## config.mk

```make
export PLATFORM = asap7
export DESIGN_NAME = bcd_serial_adder
export DESIGN_NICKNAME = d
export VERILOG_FILES = /design/src/rtl/bcd_serial_adder.sv
export SDC_FILE = /design/constraint.sdc
export NUM_CORES = 1
export LEC_CHECK = 0
export ABC_CLOCK_PERIOD_IN_PS = 830
export BUFFER_PORTS_ARGS = -buffer_cell BUFx2_ASAP7_75t_R
export CORE_ASPECT_RATIO = 1.2
export CORE_MARGIN = 2
export CORE_UTILIZATION = 40
export CORNER = WC
export DETAILED_ROUTE_END_ITERATION = 12
export PLACE_DENSITY = 0.65
export SKIP_LAST_GASP = 1
export SYNTH_ARGS = -nofsm -noshare
export SYNTH_HDL_FRONTEND = slang
export SYNTH_SLANG_ARGS = --single-unit
```

## constraint.sdc

```tcl
# times in ps, capacitances in fF
create_clock -name clk -period 830 [get_ports clk]
set_input_delay 41.5 -clock clk [delete_from_list [all_inputs] [get_ports clk]]
set_output_delay 41.5 -clock clk [all_outputs]
set_load 10 [all_outputs]
```

## src/rtl/bcd_serial_adder.sv

```systemverilog
// Digit-serial BCD adder: accepts two NDIG-digit BCD operands and a carry-in,
// adds one decimal digit per clock, and presents the result through a valid/ready handshake.
module bcd_serial_adder #(
  parameter int NDIG = 4
) (
  input  logic              clk,
  input  logic              rst,
  input  logic              in_valid,
  output logic              in_ready,
  input  logic [4*NDIG-1:0] a,
  input  logic [4*NDIG-1:0] b,
  input  logic              cin,
  output logic              out_valid,
  input  logic              out_ready,
  output logic [4*NDIG-1:0] sum,
  output logic              cout,
  output logic              err
);

  localparam int W  = 4 * NDIG;
  localparam int IW = (NDIG > 1) ? $clog2(NDIG) : 1;
  localparam logic [IW-1:0] LAST_IDX = IW'(NDIG - 1);

  typedef enum logic [1:0] {
    IDLE = 2'd0,
    ADD  = 2'd1,
    DONE = 2'd2
  } state_t;

  state_t          state_r;
  logic [W-1:0]    a_r;
  logic [W-1:0]    b_r;
  logic            carry_r;
  logic [IW-1:0]   idx_r;

  logic [IW+1:0]   base_s;
  logic [3:0]      a_dig_s;
  logic [3:0]      b_dig_s;
  logic [4:0]      add_s;
  logic            digit_err_s;

  // One decimal digit: returns {carry, digit}; binary sums above 9 are corrected by +6.
  function automatic logic [4:0] bcd_digit_add(input logic [3:0] x, input logic [3:0] y,
                                               input logic c);
    logic [4:0] s;
    logic [4:0] adj;
    s   = {1'b0, x} + {1'b0, y} + {4'd0, c};
    adj = s + 5'd6;
    if (s > 5'd9) begin
      bcd_digit_add = {1'b1, adj[3:0]};
    end else begin
      bcd_digit_add = {1'b0, s[3:0]};
    end
  endfunction

  function automatic logic digit_invalid(input logic [3:0] d);
    digit_invalid = (d > 4'd9);
  endfunction

  // Select the current digit pair and form its decimal sum and error flag.
  always_comb begin
    base_s      = {idx_r, 2'b00};
    a_dig_s     = a_r[base_s +: 4];
    b_dig_s     = b_r[base_s +: 4];
    add_s       = bcd_digit_add(a_dig_s, b_dig_s, carry_r);
    digit_err_s = digit_invalid(a_dig_s) | digit_invalid(b_dig_s);
  end

  // Control FSM with registered handshake and result outputs.
  always_ff @(posedge clk) begin
    if (rst) begin
      state_r   <= IDLE;
      a_r       <= '0;
      b_r       <= '0;
      carry_r   <= 1'b0;
      idx_r     <= '0;
      sum       <= '0;
      cout      <= 1'b0;
      err       <= 1'b0;
      in_ready  <= 1'b1;
      out_valid <= 1'b0;
    end else begin
      case (state_r)
        IDLE: begin
          if (in_valid) begin
            a_r      <= a;
            b_r      <= b;
            carry_r  <= cin;
            idx_r    <= '0;
            err      <= 1'b0;
            in_ready <= 1'b0;
            state_r  <= ADD;
          end else begin
            state_r  <= IDLE;
          end
        end
        ADD: begin
          sum[base_s +: 4] <= add_s[3:0];
          carry_r          <= add_s[4];
          err              <= err | digit_err_s;
          if (idx_r == LAST_IDX) begin
            cout      <= add_s[4];
            idx_r     <= '0;
            out_valid <= 1'b1;
            state_r   <= DONE;
          end else begin
            idx_r     <= idx_r + {{(IW-1){1'b0}}, 1'b1};
          end
        end
        DONE: begin
          // Release only; acceptance of the next operand waits for the following cycle.
          if (out_ready) begin
            out_valid <= 1'b0;
            in_ready  <= 1'b1;
            state_r   <= IDLE;
          end else begin
            state_r   <= DONE;
          end
        end
        default: begin
          out_valid <= 1'b0;
          in_ready  <= 1'b1;
          idx_r     <= '0;
          state_r   <= IDLE;
        end
      endcase
    end
  end

endmodule

```

==> results of run 1 <==
-- report_power, final --
part	switching, W	internal [W]	total (W)	leakage [nW]
Clock	0.0000225	0.0000278	0.0000504	29.1
Combinational	0.0000225	0.0000197	0.0000427	432
Sequential	0.00000281	0.0000693	0.0000722	156
-- placed cells by master, fill, tap and decap left out --
| master | netlist | routed |
|---|---|---|
| AND2x2_ASAP7_75t_R | 6 | 6 |
| NAND2x1_ASAP7_75t_R | 44 | 44 |
| OA21x2_ASAP7_75t_R | 17 | 17 |
| OAI22x1_ASAP7_75t_R | 1 | 1 |
| AOI211x1_ASAP7_75t_R | 1 | 1 |
| AND4x1_ASAP7_75t_R | 1 | 1 |
| BUFx2_ASAP7_75t_R | 61 | 95 |
| AO33x2_ASAP7_75t_R | 1 | 1 |
| AOI21x1_ASAP7_75t_R | 6 | 6 |
| BUFx4f_ASAP7_75t_R | 1 | 1 |
| OA211x2_ASAP7_75t_R | 53 | 53 |
| OR3x1_ASAP7_75t_R | 8 | 8 |
| AND3x1_ASAP7_75t_R | 6 | 6 |
| OR5x1_ASAP7_75t_R | 2 | 2 |
| DFFHQNx1_ASAP7_75t_R | 57 | 56 |
| OAI21x1_ASAP7_75t_R | 2 | 2 |
| AO22x1_ASAP7_75t_R | 2 | 2 |
| AO221x1_ASAP7_75t_R | 1 | 1 |
| MAJx2_ASAP7_75t_R | 2 | 2 |
| AOI221x1_ASAP7_75t_R | 3 | 3 |
| NAND3x1_ASAP7_75t_R | 1 | 1 |
| AO21x1_ASAP7_75t_R | 27 | 27 |
| INVx1_ASAP7_75t_R | 53 | 52 |
| BUFx3_ASAP7_75t_R | 0 | 2 |
| NOR3x1_ASAP7_75t_R | 1 | 1 |
| NOR2x1_ASAP7_75t_R | 8 | 8 |
| DFFHQNx2_ASAP7_75t_R | 0 | 1 |
| OR2x2_ASAP7_75t_R | 4 | 4 |
| FAx1_ASAP7_75t_R | 3 | 3 |
| INVx3_ASAP7_75t_R | 0 | 1 |
| BUFx10_ASAP7_75t_R | 0 | 2 |
| BUFx4_ASAP7_75t_R | 0 | 9 |
| INVx2_ASAP7_75t_R | 1 | 2 |
| OA31x2_ASAP7_75t_R | 4 | 4 |
| AO31x2_ASAP7_75t_R | 2 | 2 |
-- routing by layer --
metal	share of wire [%]	GRT usage (%)	routed length (um)
M2	42	10.44	360
M6	0	0	0
M3	45	9.077	384
M7	0	0	0
M4	6.6	1.962	56
M5	5.8	2.352	49
-- layout make-up --
type,count,area (um2)
sequential,57,16.64
fill,613,61.10
tap,86,2.508
clock buffer,15,1.662
timing repair buffer,94,6.882
inverter,54,2.391
clock inverter,1,0.07290
multi-input combinational,206,22.22
-- state kept, by name (all words and copies together), names as in the netlist --
signal and flops:
carry_r 1, b_r 16, state_r 2, sum 16
out_valid 1, in_ready 1, idx_r 2, cout 1
a_r 16, err 1
-- synth_stat cells, drive strengths merged --
cell type / n / area (um2)
NAND3: 1 / 0.1604
NOR3: 1 / 0.1604
INV: 54 / 2.377
OA21: 17 / 1.735
AO221: 1 / 0.1458
OR5: 2 / 0.2333
BUF: 67 / 5.293
AOI21: 6 / 0.6998
AND3: 6 / 0.5249
AO33: 1 / 0.1458
NAND2: 44 / 3.849
AO31: 2 / 0.4666
FA: 3 / 0.6124
OAI22: 1 / 0.1458
AO21: 27 / 2.362
AO22: 2 / 0.2624
OAI21: 2 / 0.2333
NOR2: 8 / 0.6998
OA31: 4 / 0.8748
OR2: 4 / 0.3499
MAJ: 2 / 0.2624
OA211: 53 / 6.182
OR3: 8 / 0.6998
AOI221: 3 / 0.6124
AND4: 1 / 0.1021
DFFHQN: 57 / 16.62
AND2: 6 / 0.5249
AOI211: 1 / 0.1750
-- critical path, delay by kind of cell, from the launching register on --
kind	cells	cell delay, ps
AOI/OAI and AO/OA	4	205
adders and majority gates	3	251
buffers and inverters	2	105
DFF	1	128
and+or+nand+nor	2	95
-- how the worst min path moves through the flow --
stage | startpoint | endpoint | slack, ps | cells after the start
after floorplan | rst | idx_r[1] | 79 | 2
after global placement | rst | err | 89 | 2
after detailed placement | sum[5] | sum[5] | 88 | 1
after CTS | a[11] | a_r[11] | 0.5 | 2
after global routing | in_valid | state_r[0] | 10 | 3
final | rst | idx_r[1] | 14 | 3
-- logic make-up (layout without fill, tap and decap cells) --
kind of cell / after synthesis / after routing / synth area share, %
fa+ha+maj: 5 / 5 / 1.881
buf+inv: 121 / 164 / 16.49
simple gates: 81 / 81 / 15.71
compound gates: 120 / 120 / 30.19
flops: 57 / 57 / 35.74
-- per-stage QoR --
stage	hold slack [ps]	power, W	setup WS (ps)
finish	13.55	0.0001653	33.96
global route	10.32	0.0001708	4.542
CTS	0.5083	0.0001659	37.86
detailed placement	88.33	0.0001152	40.94
global placement	89.09	0.0001149	50.13
floorplan	79.13	0.0001131	2.596
-- repair_timing --
| item | 4_1_cts | 5_1_grt |
|---|---|---|
| resized for setup | 0 | 0 |
| setup buffers | 0 | 0 |
| hold endpoints to repair | 36 | 2 |
| hold buffers | 31 | 2 |
==> impl_metrics.prom, run 1 <==
# TYPE chip_impl_metric gauge
chip_impl_info{name="status",value="complete, no violations"} 1
chip_impl_metric{name="synth.yosys.seq_area_share",unit="%"} 35.74
chip_impl_metric{name="drt_wl_total",unit="um"} 850
chip_impl_metric{name="grt_util_all_layers",unit="%"} 4.859
chip_impl_metric{name="finClkSkew",unit="ps"} 5.598
chip_impl_metric{name="first_global_vias",unit=""} 2965
chip_impl_info{name="cts-root-buf",value="BUFx4_ASAP7_75t_R"} 1
chip_impl_metric{name="drc",unit=""} 0
chip_impl_info{name="worstSetupEndpointType",value="flip-flop"} 1
chip_impl_metric{name="syn_inst",unit=""} 384
chip_impl_metric{name="vias",unit=""} 3107
chip_impl_metric{name="global_route_wire_length_before_repair",unit="um"} 1391
chip_impl_metric{name="worstPathRequired",unit="ps"} 911
chip_impl_metric{name="post_synth_num_cell_types",unit=""} 31
chip_impl_info{name="reg_to_reg_startpoint",value="idx_r[1]"} 1
chip_impl_metric{name="layout.cells.non_filler",unit=""} 513
chip_impl_metric{name="io_pins",unit=""} 57
chip_impl_metric{name="reg2reg_slack",unit="ps"} 34
chip_impl_metric{name="maximum_cell_stage_delay_along_the_critical_path",unit="ps"} 158
chip_impl_metric{name="slew_of_the_pin_with_the_lowest_slew_margin",unit="ps"} 217.5
chip_impl_metric{name="clkSinkCount",unit=""} 57
chip_impl_metric{name="rows",unit=""} 43
chip_impl_metric{name="drt.antenna.violating_nets",unit=""} 0
chip_impl_metric{name="areaGrowthSynthToFinish",unit="%"} 12.60
chip_impl_metric{name="post-place-cells",unit=""} 464
chip_impl_metric{name="clk_pin_slew_worst_paths",unit="ps"} 31
chip_impl_info{name="tritoncts_clock_tree",value="built"} 1
chip_impl_metric{name="layout-drive-gt1-share",unit="%"} 47.31
chip_impl_metric{name="total_nets_final",unit=""} 462
chip_impl_metric{name="number_of_h_tree_levels",unit=""} 3
chip_impl_metric{name="period_minus_slack",unit="ps"} 796.0
chip_impl_metric{name="worst_slew_margin_rel",unit="%"} 32.02
chip_impl_metric{name="detail_route.vias_per_cell",unit=""} 6.057
chip_impl_metric{name="finalInstanceArea",unit="um2"} 52.37
chip_impl_metric{name="grt_max_degree",unit=""} 50
chip_impl_info{name="worstReg2RegEnd",value="sum[15]"} 1
chip_impl_metric{name="cellPowerDensity",unit="nW/um2"} 3156
chip_impl_metric{name="worstPathMaxFanout",unit=""} 27
chip_impl_metric{name="finalWeightedCongestion",unit=""} 0.5444
chip_impl_metric{name="detailedRoute.firstPassIterationCount",unit=""} 4
chip_impl_info{name="rsz_0062_raised_after_global_routing",value="false"} 1
chip_impl_metric{name="dieHeight",unit="um"} 15.81
chip_impl_metric{name="timing_hold_violations_final",unit=""} 0
chip_impl_metric{name="worst-r2r-cell-count",unit=""} 11
chip_impl_info{name="critical_path_origin",value="idx_r[1]"} 1
chip_impl_metric{name="final_max_slew_viol_count",unit=""} 0
chip_impl_metric{name="timing.final.setup_violations",unit=""} 0
chip_impl_metric{name="core",unit="um2"} 113.5
chip_impl_metric{name="floorplan.initialDensity",unit="%"} 40.99
chip_impl_metric{name="min_period_over_period",unit="%"} 95.91
chip_impl_metric{name="vdd_drop_max",unit="mV"} 1.417
chip_impl_metric{name="dpl-instance-area",unit="um2"} 48.23
chip_impl_metric{name="core_utilization_of_the_finished_layout",unit="%"} 46.15
chip_impl_info{name="crit_path_end",value="sum[15]"} 1
chip_impl_metric{name="synth.cell_area",unit="um2"} 46.51
chip_impl_metric{name="drtIter0Drc",unit=""} 132
chip_impl_info{name="hold_path_class",value="in -> reg"} 1
chip_impl_metric{name="route.detailed.wl_per_inst",unit="um"} 1.657
chip_impl_info{name="start_kind",value="flip-flop"} 1
chip_impl_metric{name="power_leakage",unit="nW"} 616.8
chip_impl_metric{name="number_of_register_bits_inferred_by_synthesis",unit=""} 57
chip_impl_metric{name="finalSetupTns",unit="ps"} 0
chip_impl_info{name="cpMaxStageDelayCell",value="FAx1_ASAP7_75t_R"} 1
chip_impl_metric{name="detailed_place_hpwl",unit="um"} 636.5
chip_impl_metric{name="antennaDiodeCount",unit=""} 0
chip_impl_metric{name="timing.max_cap.violations",unit=""} 0
chip_impl_metric{name="mappedNetlistNets",unit=""} 424
chip_impl_metric{name="timing.fmax",unit="GHz"} 1.256
chip_impl_metric{name="cts_inserted_buffers",unit=""} 9
chip_impl_metric{name="die_w",unit="um"} 13.84
chip_impl_metric{name="yosysWarningCount",unit=""} 1
chip_impl_info{name="timing_worst_setup_path_type",value="reg -> reg"} 1
chip_impl_metric{name="arrival",unit="ps"} 877
chip_impl_info{name="critical_path.cell_chain",value="BUFx3, NAND2x1, OA211x2, AO21x1, INVx1, MAJx2, MAJx2, FAx1, AND2x2, AO33x2, OA211x2"} 1
chip_impl_metric{name="die_area",unit="um2"} 218.9
chip_impl_metric{name="io_buffer_count",unit=""} 56
chip_impl_metric{name="latest_clock_arrival_within_the_worst_skew_pair",unit="ps"} 89
chip_impl_metric{name="syn-mean-instance-area",unit="um2"} 0.1211
chip_impl_metric{name="max-clock-path-buffers",unit=""} 2
chip_impl_metric{name="globalRoute.totalOverflow",unit=""} 0
(Power assumes the default switching activity.)
==> inputs of run 2 (changes only) <==
--- a/config.mk
+++ b/config.mk
@@ -5,14 +5,16 @@
 export SDC_FILE = /design/constraint.sdc
 export NUM_CORES = 1
 export LEC_CHECK = 0
+export ABC_AREA = 1
 export ABC_CLOCK_PERIOD_IN_PS = 830
 export BUFFER_PORTS_ARGS = -buffer_cell BUFx2_ASAP7_75t_R
+export CAP_MARGIN = 20
 export CORE_ASPECT_RATIO = 1.2
 export CORE_MARGIN = 2
 export CORE_UTILIZATION = 40
 export CORNER = WC
 export DETAILED_ROUTE_END_ITERATION = 12
-export PLACE_DENSITY = 0.65
+export PLACE_DENSITY = 0.66
 export SKIP_LAST_GASP = 1
 export SYNTH_ARGS = -nofsm -noshare
 export SYNTH_HDL_FRONTEND = slang
==> run 2 against run 1 <==
Against the previous run:
- first-iteration DRC count shrank 52%
- wire length decreased by 1.4%
- final cell count increased by 0.97%
- sequential share of layout area rose by 0.12 points
- clock skew down 0.21 ps
- die area shrank 6.0%
- count of clock-buffer cells in the layout is 1 higher
- core utilization up 4.2 points
- critical path depth rose by 3
- power rose by 14%
- largest power group unchanged
==> impl_metrics.prom, run 2 <==
# TYPE chip_impl_metric gauge
chip_impl_metric{name="total_nets_final",unit=""} 471
chip_impl_metric{name="worst-r2r-cell-count",unit=""} 14
chip_impl_metric{name="syn-mean-instance-area",unit="um2"} 0.1231
chip_impl_metric{name="finalWeightedCongestion",unit=""} 0.5419
chip_impl_metric{name="timing_hold_violations_final",unit=""} 0
chip_impl_metric{name="drt_wl_total",unit="um"} 838
chip_impl_metric{name="fillerInstances",unit=""} 566
chip_impl_metric{name="cts_inserted_buffers",unit=""} 9
chip_impl_metric{name="multi_input_area",unit="um2"} 20.92
chip_impl_metric{name="max-clock-path-buffers",unit=""} 2
chip_impl_metric{name="yosys.area_share.xor_xnor",unit="%"} 0.3754
chip_impl_metric{name="routed-wl-m4",unit="um"} 49
chip_impl_info{name="critical_path_origin",value="idx_r[0]"} 1
chip_impl_info{name="ys_dominant_reg_cell",value="DFFHQNx1_ASAP7_75t_R"} 1
chip_impl_metric{name="layout-drive-gt1-share",unit="%"} 46.33
chip_impl_info{name="yosys.area.top_type",value="DFFHQNx1_ASAP7_75t_R"} 1
chip_impl_metric{name="maximum_cell_stage_delay_along_the_critical_path",unit="ps"} 96
chip_impl_metric{name="timing.critical_path.buf_inv",unit=""} 4
chip_impl_metric{name="synth.cell_area",unit="um2"} 42.72
chip_impl_metric{name="timing.final.setup_violations",unit=""} 0
chip_impl_metric{name="drtIter0Drc",unit=""} 64
chip_impl_metric{name="global_route_wire_length_before_repair",unit="um"} 1357
chip_impl_metric{name="power_leakage",unit="nW"} 627.8
chip_impl_info{name="cp_top_family",value="compound AO/OA/AOI/OAI gates"} 1
chip_impl_metric{name="drt.antenna.violating_nets",unit=""} 0
chip_impl_metric{name="io_buffer_count",unit=""} 56
chip_impl_metric{name="drc",unit=""} 0
chip_impl_metric{name="arrival",unit="ps"} 837
chip_impl_metric{name="min_period_over_period",unit="%"} 92.85
chip_impl_info{name="timing_worst_setup_path_type",value="reg -> reg"} 1
chip_impl_metric{name="dieHeight",unit="um"} 15.32
chip_impl_metric{name="cts_repair_resize_count",unit=""} 0
chip_impl_metric{name="io_pins",unit=""} 57
chip_impl_info{name="worstReg2RegEnd",value="sum[6]"} 1
chip_impl_metric{name="timing.fmax",unit="GHz"} 1.298
chip_impl_info{name="tritoncts_clock_tree",value="built"} 1
chip_impl_metric{name="core_utilization_of_the_finished_layout",unit="%"} 50.40
chip_impl_metric{name="synth.yosys.seq_area_share",unit="%"} 38.91
chip_impl_info{name="crit_path_end",value="sum[6]"} 1
chip_impl_metric{name="first_global_vias",unit=""} 2939
chip_impl_info{name="dominant_combinational_cell_family_by_area_after_synthesis",value="compound AO/OA/AOI/OAI gates"} 1
chip_impl_metric{name="syn_inst",unit=""} 347
chip_impl_metric{name="vias",unit=""} 3036
chip_impl_metric{name="mappedNetlistNets",unit=""} 387
chip_impl_metric{name="synth_compound_area_share",unit="%"} 35.36
chip_impl_info{name="reg_to_reg_startpoint",value="idx_r[0]"} 1
chip_impl_info{name="count_leader_synth",value="INVx1_ASAP7_75t_R"} 1
chip_impl_metric{name="wirelength_m2",unit="um"} 332
chip_impl_info{name="biggestRegsByFlops",value="a_r: 16 flops, b_r: 16 flops, sum: 16 flops"} 1
chip_impl_metric{name="latest_clock_arrival_within_the_worst_skew_pair",unit="ps"} 89
chip_impl_metric{name="die_area",unit="um2"} 205.8
chip_impl_metric{name="synthDominantCellAreaShare",unit="%"} 38.91
chip_impl_metric{name="timing.max_cap.violations",unit=""} 0
chip_impl_metric{name="grt_util_all_layers",unit="%"} 5.130
chip_impl_metric{name="routed-wl-m3",unit="um"} 403
chip_impl_metric{name="antennaDiodeCount",unit=""} 0
chip_impl_info{name="layout_commonest_cell",value="BUFx2_ASAP7_75t_R"} 1
chip_impl_metric{name="period_minus_slack",unit="ps"} 770.7
chip_impl_metric{name="number_of_h_tree_levels",unit=""} 3
chip_impl_metric{name="post_synth_num_cell_types",unit=""} 26
chip_impl_metric{name="detailed_place_hpwl",unit="um"} 655.1
chip_impl_metric{name="worst_slew_margin_rel",unit="%"} 30.90
chip_impl_metric{name="detailedRoute.firstPassIterationCount",unit=""} 2
chip_impl_metric{name="regArea",unit="um2"} 16.62
chip_impl_metric{name="cellPowerDensity",unit="nW/um2"} 3613
chip_impl_metric{name="areaGrowthSynthToFinish",unit="%"} 22.01
chip_impl_metric{name="synth_simple_gate_area_share",unit="%"} 11.81
chip_impl_metric{name="clkSinkCount",unit=""} 57
chip_impl_metric{name="synth_adder_area_share",unit="%"} 1.433
chip_impl_info{name="critical_path.cell_chain",value="BUFx2, NOR2x1, AOI221x1, FAx1, AO21x1, OA211x2, NOR2x1, FAx1, BUFx3, BUFx2, AOI221x1, INVx1, OAI21x1, AOI21x1"} 1
chip_impl_metric{name="grt_max_degree",unit=""} 41
chip_impl_metric{name="die_w",unit="um"} 13.43
chip_impl_info{name="worstSetupEndpointType",value="flip-flop"} 1
chip_impl_metric{name="slew_of_the_pin_with_the_lowest_slew_margin",unit="ps"} 221.1
chip_impl_metric{name="power.total",unit="W"} 0.0001883
chip_impl_metric{name="vdd_drop_max",unit="mV"} 0.9481
chip_impl_metric{name="reg2reg_slack",unit="ps"} 59
chip_impl_info{name="cts-root-buf",value="BUFx4_ASAP7_75t_R"} 1
chip_impl_info{name="cpMaxStageDelayCell",value="DFFHQNx1_ASAP7_75t_R"} 1
chip_impl_metric{name="yosysWarningCount",unit=""} 1
chip_impl_metric{name="worstPathRequired",unit="ps"} 896
chip_impl_metric{name="rows",unit=""} 41
chip_impl_metric{name="finClkSkew",unit="ps"} 5.391
chip_impl_info{name="post_synth_main_area_contributors",value="DFFHQNx1_ASAP7_75t_R 39%, OA21x2_ASAP7_75t_R 16%, INVx1_ASAP7_75t_R 7.7%"} 1
chip_impl_metric{name="detail_route.vias_per_cell",unit=""} 5.861
chip_impl_metric{name="final_max_slew_viol_count",unit=""} 0
chip_impl_info{name="post_synth_most_frequent_cells",value="75 x INVx1_ASAP7_75t_R, 68 x OA21x2_ASAP7_75t_R, 57 x DFFHQNx1_ASAP7_75t_R"} 1
chip_impl_info{name="rsz_0062_raised_after_global_routing",value="false"} 1
chip_impl_metric{name="async_flop_share",unit="%"} 0
chip_impl_metric{name="worstPathMaxFanout",unit=""} 10
chip_impl_metric{name="whs",unit="ps"} 12.36
chip_impl_metric{name="clk_pin_slew_worst_paths",unit="ps"} 29
chip_impl_metric{name="core",unit="um2"} 103.4
chip_impl_metric{name="globalRoute.totalOverflow",unit=""} 0
chip_impl_metric{name="finalSetupTns",unit="ps"} 0
chip_impl_metric{name="cp_depth",unit=""} 14
chip_impl_metric{name="number_of_register_bits_inferred_by_synthesis",unit=""} 57
chip_impl_info{name="status",value="complete, no violations"} 1
chip_impl_metric{name="route.detailed.wl_per_inst",unit="um"} 1.618
chip_impl_metric{name="floorplan.initialDensity",unit="%"} 41.31
chip_impl_info{name="hold_path_class",value="in -> reg"} 1
chip_impl_info{name="most_used_cells_in_the_layout_excluding_fill_and_tap_cells",value="94 x BUFx2_ASAP7_75t_R, 73 x INVx1_ASAP7_75t_R, 68 x OA21x2_ASAP7_75t_R"} 1
chip_impl_info{name="start_kind",value="flip-flop"} 1
[run 2: routing by layer]
layer	vias up	part of all wire, %	GRT usage (%)
M1	1279	-	-
M7	-	0	0
M4	43	5.8	1.639
M2	1591	40	10.39
M3	123	48	10.13
M6	0	0	0
M5	0	6.4	2.974
[run 2: worst min-delay path by stage]
stage	start	end	slack (ps)	cells past startpoint
2_1_floorplan	a[0]	a_r[0]	59	1
3_3_place_gp	b[8]	b_r[8]	84	2
3_5_place_dp	a[8]	a_r[8]	84	2
4_1_cts	rst	err	9	2
5_1_grt	b[10]	b_r[10]	5	3
6_report	rst	carry_r	12	2
[run 2: layout make-up]
| cell class | instances | area share (%) |
|---|---|---|
| clock buffer | 16 | 3.664 |
| inverter | 78 | 6.685 |
| multi-input combinational | 192 | 40.14 |
| sequential | 57 | 31.89 |
| tap | 82 | 4.587 |
| timing repair buffer | 93 | 13.03 |
[run 2: worst register-to-register path, stage by stage, from the launching register on]
cell	delay [ps]
DFFHQNx1_ASAP7_75t_R	96
BUFx2_ASAP7_75t_R	79
NOR2x1_ASAP7_75t_R	75
AOI221x1_ASAP7_75t_R	52
FAx1_ASAP7_75t_R	67
AO21x1_ASAP7_75t_R	46
OA211x2_ASAP7_75t_R	55
NOR2x1_ASAP7_75t_R	24
FAx1_ASAP7_75t_R	76
BUFx3_ASAP7_75t_R	44
BUFx2_ASAP7_75t_R	29
AOI221x1_ASAP7_75t_R	23
INVx1_ASAP7_75t_R	25
OAI21x1_ASAP7_75t_R	35
AOI21x1_ASAP7_75t_R	23
[run 2: kinds of logic (layout without fill, tap and decap cells)]
group,Yosys count,after routing
fa+ha+maj,3,3
compound gates,136,136
xor+xnor,1,1
simple gates,52,52
buf+inv,98,187
flops,57,57
[run 2: metrics by stage]
step / std cells / setup slack, ps / instance area, um2
final: 518 / 59.33 / 52.12
after global routing: 518 / 20.83 / 52.12
after CTS: 516 / 23.05 / 51.96
after detailed placement: 468 / 26.31 / 47.72
after global placement: 468 / 48.97 / 47.72
after floorplan: 347 / 84.37 / 42.72
[run 2: where the power goes]
group	leakage, nW	total [W]	internal, W	switching [W]
Sequential	155	0.0000753	0.0000723	0.00000281
Combinational	439	0.0000586	0.0000237	0.0000344
Clock	33.2	0.0000544	0.0000322	0.0000222
[run 2: repair_timing]
action | CTS | global route
hold endpoints to repair | 32 | 0
setup buffers | 0 | 2
hold buffers | 32 | 0
endpoints found under the setup margin | 0 | 8
==> inputs of run 3 (changes only) <==
--- a/config.mk
+++ b/config.mk
@@ -11,10 +11,10 @@
 export CAP_MARGIN = 20
 export CORE_ASPECT_RATIO = 1.2
 export CORE_MARGIN = 2
-export CORE_UTILIZATION = 40
+export CORE_UTILIZATION = 51
 export CORNER = WC
 export DETAILED_ROUTE_END_ITERATION = 12
-export PLACE_DENSITY = 0.66
+export PLACE_DENSITY = 0.8
 export SKIP_LAST_GASP = 1
 export SYNTH_ARGS = -nofsm -noshare
 export SYNTH_HDL_FRONTEND = slang
==> run 3 against run 2 <==
Against the previous run:
- final cell count grew 1.9%
- power shrank 3.2%
- flip-flop and latch count unchanged
- design area rose by 1.7%
- first-iteration DRC count fell by 17%
- maximum frequency rose by 1.2%
- critical endpoint is now sum[5]
- largest power group unchanged
- highest routed layer unchanged
==> impl_metrics.prom, run 3 (synthesis gave the netlist of run 2 again) <==
# TYPE chip_impl_metric gauge
chip_impl_info{name="status",value="complete, no violations"} 1
chip_impl_metric{name="globalRoute.totalOverflow",unit=""} 0
chip_impl_metric{name="number_of_h_tree_levels",unit=""} 3
chip_impl_metric{name="cts_inserted_buffers",unit=""} 9
chip_impl_info{name="worst_hold_startpoint",value="b[8]"} 1
chip_impl_metric{name="layout-drive-gt1-share",unit="%"} 48.68
chip_impl_metric{name="grt_util_all_layers",unit="%"} 6.084
chip_impl_metric{name="drt.antenna.violating_nets",unit=""} 0
chip_impl_metric{name="io_pins",unit=""} 57
chip_impl_metric{name="timing.fmax",unit="GHz"} 1.313
chip_impl_metric{name="timing_hold_violations_final",unit=""} 0
chip_impl_metric{name="detailedRoute.firstPassIterationCount",unit=""} 4
chip_impl_metric{name="drt_wl_total",unit="um"} 860
chip_impl_metric{name="timing.max_cap.violations",unit=""} 0
chip_impl_info{name="reg_to_reg_startpoint",value="idx_r[0]"} 1
chip_impl_metric{name="grt_max_degree",unit=""} 41
chip_impl_info{name="worst_path_most_repeated_cell",value="FAx1_ASAP7_75t_R"} 1
chip_impl_info{name="hold_path_class",value="in -> reg"} 1
chip_impl_metric{name="clk_pin_slew_worst_paths",unit="ps"} 47
chip_impl_metric{name="clkSinkCount",unit=""} 57
chip_impl_metric{name="whs_path_depth",unit=""} 3
chip_impl_metric{name="finalWeightedCongestion",unit=""} 0.5408
chip_impl_info{name="layout_commonest_cell",value="BUFx2_ASAP7_75t_R"} 1
chip_impl_info{name="rsz_0062_raised_after_global_routing",value="false"} 1
chip_impl_metric{name="worst_slew_margin_rel",unit="%"} 28.91
chip_impl_metric{name="slew_of_the_pin_with_the_lowest_slew_margin",unit="ps"} 227.5
chip_impl_info{name="most_used_cells_in_the_layout_excluding_fill_and_tap_cells",value="123 x BUFx2_ASAP7_75t_R, 73 x INVx1_ASAP7_75t_R, 68 x OA21x2_ASAP7_75t_R"} 1
chip_impl_metric{name="period_minus_slack",unit="ps"} 761.6
chip_impl_metric{name="worstPathMaxFanout",unit=""} 9
chip_impl_metric{name="drtIter0Drc",unit=""} 53
chip_impl_metric{name="finalSetupTns",unit="ps"} 0
chip_impl_metric{name="detailed_place_hpwl",unit="um"} 617.6
chip_impl_metric{name="total_nets_final",unit=""} 491
chip_impl_metric{name="dieHeight",unit="um"} 14.03
chip_impl_metric{name="latest_clock_arrival_within_the_worst_skew_pair",unit="ps"} 93
chip_impl_metric{name="io_buffer_count",unit=""} 56
chip_impl_metric{name="finClkSkew",unit="ps"} 8.943
chip_impl_metric{name="dpl_worst_slack",unit="ps"} 34.36
chip_impl_metric{name="timing.critical_path.buf_inv",unit=""} 4
chip_impl_metric{name="worst-r2r-cell-count",unit=""} 14
chip_impl_metric{name="rows",unit=""} 36
chip_impl_metric{name="final_max_slew_viol_count",unit=""} 0
chip_impl_info{name="cpMaxStageDelayCell",value="DFFHQNx1_ASAP7_75t_R"} 1
chip_impl_metric{name="detail_route.vias_per_cell",unit=""} 5.966
chip_impl_info{name="biggestRegsByFlops",value="a_r: 16 flops, b_r: 16 flops, sum: 16 flops"} 1
chip_impl_info{name="timing_worst_setup_path_type",value="reg -> reg"} 1
chip_impl_info{name="cts-root-buf",value="BUFx2_ASAP7_75t_R"} 1
chip_impl_metric{name="route.detailed.wl_per_inst",unit="um"} 1.629
chip_impl_metric{name="core",unit="um2"} 80.31
chip_impl_metric{name="power_leakage",unit="nW"} 640.7
chip_impl_metric{name="timing.final.setup_violations",unit=""} 0
chip_impl_metric{name="die_w",unit="um"} 12.35
chip_impl_metric{name="cellPowerDensity",unit="nW/um2"} 3438
chip_impl_metric{name="floorplan.initialDensity",unit="%"} 53.19
chip_impl_metric{name="maximum_cell_stage_delay_along_the_critical_path",unit="ps"} 108
chip_impl_metric{name="cts_repair_resize_count",unit=""} 0
chip_impl_metric{name="drc",unit=""} 0
chip_impl_metric{name="reg2reg_slack",unit="ps"} 68
chip_impl_metric{name="max-clock-path-buffers",unit=""} 2
chip_impl_info{name="tritoncts_clock_tree",value="built"} 1
chip_impl_metric{name="vdd_drop_max",unit="mV"} 0.9440
chip_impl_metric{name="min_period_over_period",unit="%"} 91.76
chip_impl_metric{name="first_global_vias",unit=""} 2983
chip_impl_metric{name="regArea",unit="um2"} 16.62
chip_impl_info{name="cp_top_family",value="compound AO/OA/AOI/OAI gates"} 1
chip_impl_metric{name="die_area",unit="um2"} 173.3
chip_impl_info{name="worstSetupEndpointType",value="flip-flop"} 1
chip_impl_info{name="worstReg2RegEnd",value="sum[5]"} 1
chip_impl_metric{name="worstPathRequired",unit="ps"} 898
chip_impl_info{name="critical_path.cell_chain",value="BUFx2, NAND2x1, INVx2, AOI221x1, FAx1, AO21x1, OA211x2, NOR2x1, FAx1, BUFx3, INVx1, OAI21x1, XOR2x2, AOI21x1"} 1
chip_impl_metric{name="multi_input_area",unit="um2"} 20.92
chip_impl_metric{name="final.setup.worst_slack",unit="ps"} 68.42
chip_impl_info{name="start_kind",value="flip-flop"} 1
chip_impl_metric{name="antennaDiodeCount",unit=""} 0
chip_impl_metric{name="global_route_wire_length_before_repair",unit="um"} 1381
chip_impl_metric{name="vias",unit=""} 3150
chip_impl_metric{name="areaGrowthSynthToFinish",unit="%"} 24.13
chip_impl_metric{name="fillerInstances",unit=""} 432
chip_impl_metric{name="arrival",unit="ps"} 830
chip_impl_info{name="hold_end",value="b_r[8]"} 1
## run 3: changes by cell type in the layout (fill, tap and decap cells not counted), sizes merged
cell  before  now
BUF      109  129
## run 3: power by group
group | internal (W) | switching [W]
Clock | 0.0000254 | 0.0000222
Combinational | 0.0000244 | 0.0000347
Sequential | 0.0000719 | 0.00000288
Total | 0.000122 | 0.0000599
## run 3: layout make-up
cell class | instances | area share (%)
clock buffers | 16 | 3.107
inverters | 78 | 6.571
multi-input cells | 192 | 39.46
flip-flops and latches | 57 | 31.34
well taps | 72 | 3.959
repair buffers | 113 | 15.56
## run 3: worst max-delay path by stage
stage                        start  cells past startpoint       to
after floorplan           idx_r[0]                     13  sum[13]
after global placement    idx_r[0]                     13   sum[5]
after detailed placement  idx_r[0]                     13   sum[9]
after CTS                 idx_r[0]                     13   sum[5]
after global routing      idx_r[0]                     15   sum[6]
final                     idx_r[0]                     14   sum[5]
## run 3: worst reg2reg max path, delay by kind of cell, from the launching register on
kind	cells	stage delay (ps)
buf+inv	4	174
compound gates	5	180
flops	1	108
fa+ha+maj	2	167
xor+xnor	1	60
simple gates	2	50
## run 3: metrics by stage
| step | instance area [um2] | total power [W] | cells | hold WS, ps | utilization (%) |
|---|---|---|---|---|---|
| final | 53.03 | 0.0001823 | 528 | 6.345 | 66.03 |
| after global routing | 53.03 | 0.0001883 | 528 | -0.6084 | 66.03 |
| after CTS | 51.41 | 0.0001806 | 506 | 2.294 | 64.02 |
| after detailed placement | 47.43 | 0.0001331 | 458 | 84.36 | 59.06 |
| after global placement | 47.43 | 0.0001325 | 458 | 83.96 | 59.06 |
| after floorplan | 42.72 | 0.0001266 | 347 | 58.64 | - |
## run 3: per-layer routing
metal	routed length, um	part of all wire [%]	global-route usage, %	up-vias
M7	0	0	0	-
M6	0	0	0	0
M5	34	4.0	2.654	0
M4	70	8.1	2.572	30
M3	427	50	12.16	139
M2	327	38	12.31	1662
M1	-	-	-	1319
## run 3: repair_timing
action	in CTS	in global routing
endpoints found under the hold margin	32	20
setup buffers	0	1
hold buffers	32	21
setup endpoints to repair	0	8
